<file path="src/rtl/writeback_regfile_pkg.sv">
// Shared condition-code definitions for the writeback register file:
// psr bit positions, reset value and the N/Z/P encoding helper.
package writeback_regfile_pkg;

    typedef logic [2:0] nzp_t;

    localparam int unsigned PSR_N_BIT = 2;
    localparam int unsigned PSR_Z_BIT = 1;
    localparam int unsigned PSR_P_BIT = 0;
    localparam nzp_t        PSR_RESET = 3'b010;

    // Width-independent encoder: callers reduce their data to sign and zero flags.
    function automatic nzp_t nzp_from_flags(input logic neg, input logic zero);
        nzp_t cc;
        cc = '0;
        if (neg)       cc[PSR_N_BIT] = 1'b1;
        else if (zero) cc[PSR_Z_BIT] = 1'b1;
        else           cc[PSR_P_BIT] = 1'b1;
        return cc;
    endfunction

endpackage

</file>
<file path="src/rtl/writeback_regfile_par_nzp_gen.sv">
// Combinational two's-complement condition-code generator for a DATA_W-bit value.
module nzp_gen
    import writeback_regfile_pkg::*;
#(
    parameter int DATA_W = 16
) (
    input  logic [DATA_W-1:0] data,
    output logic [2:0]        nzp
);

    always_comb begin
        nzp = nzp_from_flags(data[DATA_W-1], data == '0);
    end

endmodule

</file>
<file path="src/rtl/writeback_regfile_par.sv">
// Flop-array register file with registered dual read ports, write-to-read
// forwarding and a processor status register fed by writebacks or direct loads.
module writeback_regfile_par
    import writeback_regfile_pkg::*;
#(
    parameter int DATA_W    = 16,
    parameter int NUM_REGS  = 8,
    parameter int PSR_ON_WB = 1,
    localparam int ADDR_W   = $clog2(NUM_REGS)
) (
    input  logic              clock,
    input  logic              reset,
    input  logic              writeback_en,
    input  logic [ADDR_W-1:0] w_addr,
    input  logic [DATA_W-1:0] w_data,
    input  logic              rd_en,
    input  logic [ADDR_W-1:0] sr1_addr,
    input  logic [ADDR_W-1:0] sr2_addr,
    input  logic              psr_load,
    input  logic [2:0]        psr_load_val,
    output logic              writeback_en_out,
    output logic [2:0]        psr,
    output logic [DATA_W-1:0] VSR1,
    output logic [DATA_W-1:0] VSR2
);

    logic [DATA_W-1:0] regs [NUM_REGS];
    logic [2:0]        wb_cc;
    logic              fwd1;
    logic              fwd2;

    nzp_gen #(.DATA_W(DATA_W)) u_nzp_gen (
        .data (w_data),
        .nzp  (wb_cc)
    );

    always_comb begin
        fwd1 = writeback_en && (sr1_addr == w_addr);
        fwd2 = writeback_en && (sr2_addr == w_addr);
    end

    always_ff @(posedge clock) begin
        if (!reset) begin
            for (int unsigned i = 0; i < NUM_REGS; i++) begin
                regs[i] <= '0;
            end
            VSR1             <= '0;
            VSR2             <= '0;
            psr              <= PSR_RESET;
            writeback_en_out <= 1'b0;
        end else begin
            writeback_en_out <= writeback_en;

            if (writeback_en) begin
                regs[w_addr] <= w_data;
            end

            // Read ports see the value being written this cycle, not the stale entry.
            if (rd_en) begin
                VSR1 <= fwd1 ? w_data : regs[sr1_addr];
                VSR2 <= fwd2 ? w_data : regs[sr2_addr];
            end

            if (psr_load) begin
                psr <= psr_load_val;
            end else if ((PSR_ON_WB != 0) && writeback_en) begin
                psr <= wb_cc;
            end
        end
    end

endmodule
</file>
<file path="config.mk">
export PLATFORM = ihp-sg13g2
export DESIGN_NAME = writeback_regfile_par
export DESIGN_NICKNAME = d
export VERILOG_FILES = /design/src/rtl/writeback_regfile_pkg.sv /design/src/rtl/writeback_regfile_par_nzp_gen.sv /design/src/rtl/writeback_regfile_par.sv
export SDC_FILE = /design/constraint.sdc
export NUM_CORES = 1
export LEC_CHECK = 0
export BUFFER_PORTS_ARGS = -buffer_cell sg13g2_buf_1
export CORE_MARGIN = 20
export CORE_UTILIZATION = 45
export CTS_BUF_LIST = sg13g2_buf_4 sg13g2_buf_8 sg13g2_buf_16
export CTS_CLUSTER_SIZE = 7
export DETAILED_ROUTE_END_ITERATION = 8
export PLACE_DENSITY = 0.64
export SLEW_MARGIN = 20
export SYNTH_ARGS = -nofsm -noshare
export SYNTH_HDL_FRONTEND = slang
export SYNTH_HIERARCHICAL = 1
export SYNTH_SLANG_ARGS = --single-unit
</file>
<file path="constraint.sdc">
create_clock -name clock -period 1.1 [get_ports clock]
set_input_delay 0.055 -clock clock [delete_from_list [all_inputs] [get_ports clock]]
set_output_delay 0.055 -clock clock [all_outputs]
set_load 0.05 [all_outputs]
</file>
; ---- Yosys cells after proc, flatten, opt, wreduce, memory -nomap -nowiden
; Memories as Yosys holds them, arrays and structs flattened. A register that Yosys moved wholly into a read port is not among the register bits.
; Index checks and enable logic that the tools add are counted.
[totals]
mem_bits_ro = 0
out_inout_bits = 36
wordCells = 21
in_bits = 33
latch_bits = 0
ram_bits = 128
mem_count = 1
reg_bits = 4
[classes]
div = 0
n_lt_le_gt_ge = 0
reduce_logical = 5
n_eq_ne = 0
mul = 0
shift = 0
bitwise_logic = 0
n_addsub = 0
muxes = 13
[mem_list]
columns = name, depth, width, rd, rd_clocked_by_memory_dff, wr, line_no
row1 = regs, 8, 16, 2, 2, 8, writeback_regfile_par.sv:27  ; logic [DATA_W-1:0] regs [NUM_REGS];
[ops]
columns = op, n
row1 = logical NOT 16 bit, 1
row2 = two-way mux 16 bit, 1
row3 = OR reduction 16 bit, 1
row4 = two-way mux 3 bit, 3
row5 = two-way mux 1 bit, 8
row6 = logical NOT 1 bit, 2
row7 = two-way mux 2 bit, 1
row8 = nonzero test 2 bit, 1

; ---- Longest topological paths before layout
[logic_depth]
word_depth = 5
ltp_mapped = 10
ltp_nobuf = 6

; ---- Modules after synthesis
; The synthesis kept the hierarchy.
[modules_own_cells]
columns = mod, seq_area_each_um2, area_per_inst_um2, cells_per_inst, instances
row1 = writeback_regfile_par, 8034.2, 16747.6, 1127, 1
row2 = nzp_gen, 0.0, 105.2, 7, 1

; ---- Least setup slack after synthesis
; Ideal clock, no wire load.
[synth_timing]
path_kind = input to register
start = input port sr2_addr[1]
end = register VSR2[12], read port of regs
setup_ns = 0.123
t_arrival_ns = 0.921
setup_slack_ns = 0.057
path_stages = 7
t_required_ns = 0.977
path_buffers = 2
cell_sequence = buf_2 -> xor2_1 -> nor4_2 -> buf_8 -> a221oi_1 -> a221oi_1 -> nor2_1
[synth_lines]
columns = element, line_no
row1 = from (decl), writeback_regfile_par.sv:18  ; input logic [ADDR_W-1:0] sr2_addr,
row2 = to (decl), writeback_regfile_par.sv:24  ; output logic [DATA_W-1:0] VSR2

==> out/results.txt <==
outcome: finished, violations left
failing checks: fanout limit
WL Metal2: 19600 microns
antenna-violating nets left: 0
Final HPWL DP: 32200 microns
row count: 50
fmax: 1.01 GHz
initial core utilization: 46.2%
Buffers on Ports: 68
Pre-antenna DRT Iters: 5
endpoint type of the worst setup path: flop
die extent in x: 234 microns
Pwr Density: 718 nW/um^2
initial antenna violation count: 0
Core ar.: 36500 sq um
CTS tree: done
Via density: 5.80
DR WL Metal3: 20000 microns
# Taps: 0
gate count after technology mapping: 1134
overall power: 16.1 mW
fin crit share: 89.9%
DIE AREA: 54500 sq um
mapped cell area: 16900 sq um
Worst Skew: 0.0260 ns
top_reg_cell synth: dfrbpq_1
global route overflow: 0
top-count cell post-synth: nand2_1
worst skew pair latency: 0.39 ns
Hold Path Class: input port to flop
DRT iter0 DRCs: 548
Tmin final: 0.989 ns
endpoints failing setup: 0
DRC: 0
clk buf depth: 3
Fin Setup TNS: 0 ns
Area growth, synth to finish: 33.4%
Synth area leaders: dfrbpq_1, nand2_1, o21ai_1
RSZ-0062 raised after global routing: false
actual slew at the worst max-slew pin: 0.251 ns
worst relative slew slack: 90.0%
Mapped Avg Cell Area: 14.9 sq um
crit path launch type: input port
static leakage: 1020 nW
worst-path maximum fanout: 8
GRT Total Usage: 10.2%
post-synth top area share: 47.7%
Root Driver: buf_8
Setup CP Type: input port to flop
H-tree levels: 5
Post-DP Area: 20700 sq um
Gates resized, CTS repair: 0
Placer Congestion: 0.519
Distinct cells, synth: 27
post-synthesis sequential area ratio: 47.7%
Data arrival, critical path: 1.23 ns
Max Slew Vio Count: 0
Fin. Hold Viols: 0
die height: 234 microns
clock buffer count from CTS: 49
flip-flop and latch count after synthesis: 164
largest net degree at the start of global routing: 17
vias in the first global route: 9182
first-pass GRT wire length: 63400 microns
Metal4 WL: 1840 microns
Clk pin slew, worst setup/hold paths: 0.03 ns
drt total wl: 41400 microns
Yosys top cell by area: dfrbpq_1
wire per inst: 26.6 microns
VDD IR max: 0.0146 V
Final Cell Area: 22500 sq um
maxcap violations: 0
ANT cells: 0
layout cell share with drive strength beyond 1: 11.9%
most frequent cells after synthesis: nand2_1, dfrbpq_1, o21ai_1
Yosys warning total: 4
Clock Sink Count: 164
pins over their fanout limit: 1
I/O Pins: 69
overall via count from detail_route: 9042
Critical Path RT: 1.34 ns
final net count: 1590
## critical path: stages
cell and delay (ns):
dlygate4sd3_1 0.34, buf_1 0.08, buf_1 0.15, buf_1 0.21, buf_1 0.17, o21ai_1 0.14, nor2_1 0.07
## flip-flops by register name, summed over array words and instances (netlist names)
signal / count
writeback_en_out: 1
VSR1: 16
VSR2: 16
psr: 3
regs: 128
## final timing paths
path                                                from                         to  slack [ns]  cells after the start
worst max register to register  regs[0][1]$_SDFFCE_PN0P_       VSR1[1]$_SDFFE_PN0P_        0.15                      5
worst max-delay path                               rd_en       VSR1[9]$_SDFFE_PN0P_        0.11                      7
worst min-delay path                               reset  regs[1][15]$_SDFFCE_PN0P_        0.03                      4
worst min register to register  regs[2][4]$_SDFFCE_PN0P_   regs[2][4]$_SDFFCE_PN0P_        0.30                      2
## per-layer routing
layer	vias to the layer above	global-route usage [%]	part of all wire (%)
Metal5	-	0	0.031
Metal4	2	0.0481	4.4
Metal3	255	17.5	48
Metal1	4737	-	-
Metal2	4048	23.7	47
## area by class of cell
class	count	area, sq um
clock buffers	49	1500
clock inverters	4	21.8
fillers	1935	14000
inverters	18	98.0
multi-input cells	826	7660
flip-flops and latches	164	8030
tie cells	164	1190
repair buffers	334	3970
## cells by family after synthesis
logic type | count (synthesis) | share of synthesized area (%)
and+or+nand+nor | 432 | 21.1
DFF | 164 | 47.7
AOI/OAI and AO/OA | 380 | 22.7
other | 1 | 0.0431
xor gates and xnor gates | 6 | 0.517
buffers and inverters | 143 | 6.84
muxes | 8 | 1.10
## power breakdown
| part | internal [mW] | switching [mW] | total [mW] |
|---|---|---|---|
| clock | 4.33 | 2.04 | 6.37 |
| combinational | 0.538 | 0.854 | 1.39 |
| sequential | 8.31 | 0.0808 | 8.39 |
| total | 13.2 | 2.98 | 16.1 |
## what timing repair did
action | in CTS | in global routing
hold buffers | 11 | 3
setup buffers | 0 | 0
endpoints found under the hold margin | 13 | 4
## per-stage QoR
step / std cells / hold slack [ns] / utilization, % / setup slack (ns)
after global routing: 1559 / 0.00845 / 61.6 / 0.0539
after detailed placement: 1492 / 0.298 / 56.8 / -0.220
final: 1559 / 0.0342 / 61.6 / 0.111
after global placement: 1492 / 0.291 / 56.8 / -0.154
after floorplan: 1297 / 0.224 / - / 0.0567
after CTS: 1556 / 0.00449 / 61.5 / 0.148
## cell usage in the layout, fill, tap and decap left out, drive strengths merged, types with 3 or more instances in the layout
master,n
nor2b,126
and2,4
o21ai,164
dfrbpq,164
nor4,7
nand2b,4
nand2,231
nand3,18
tiehi,164
mux2,6
xor2,6
nor3,3
a221oi,60
a22oi,31
dlygate4sd3,14
a21oi,125
inv,22
nor2,36
buf,369
Power figures use the tool's default switching activity.
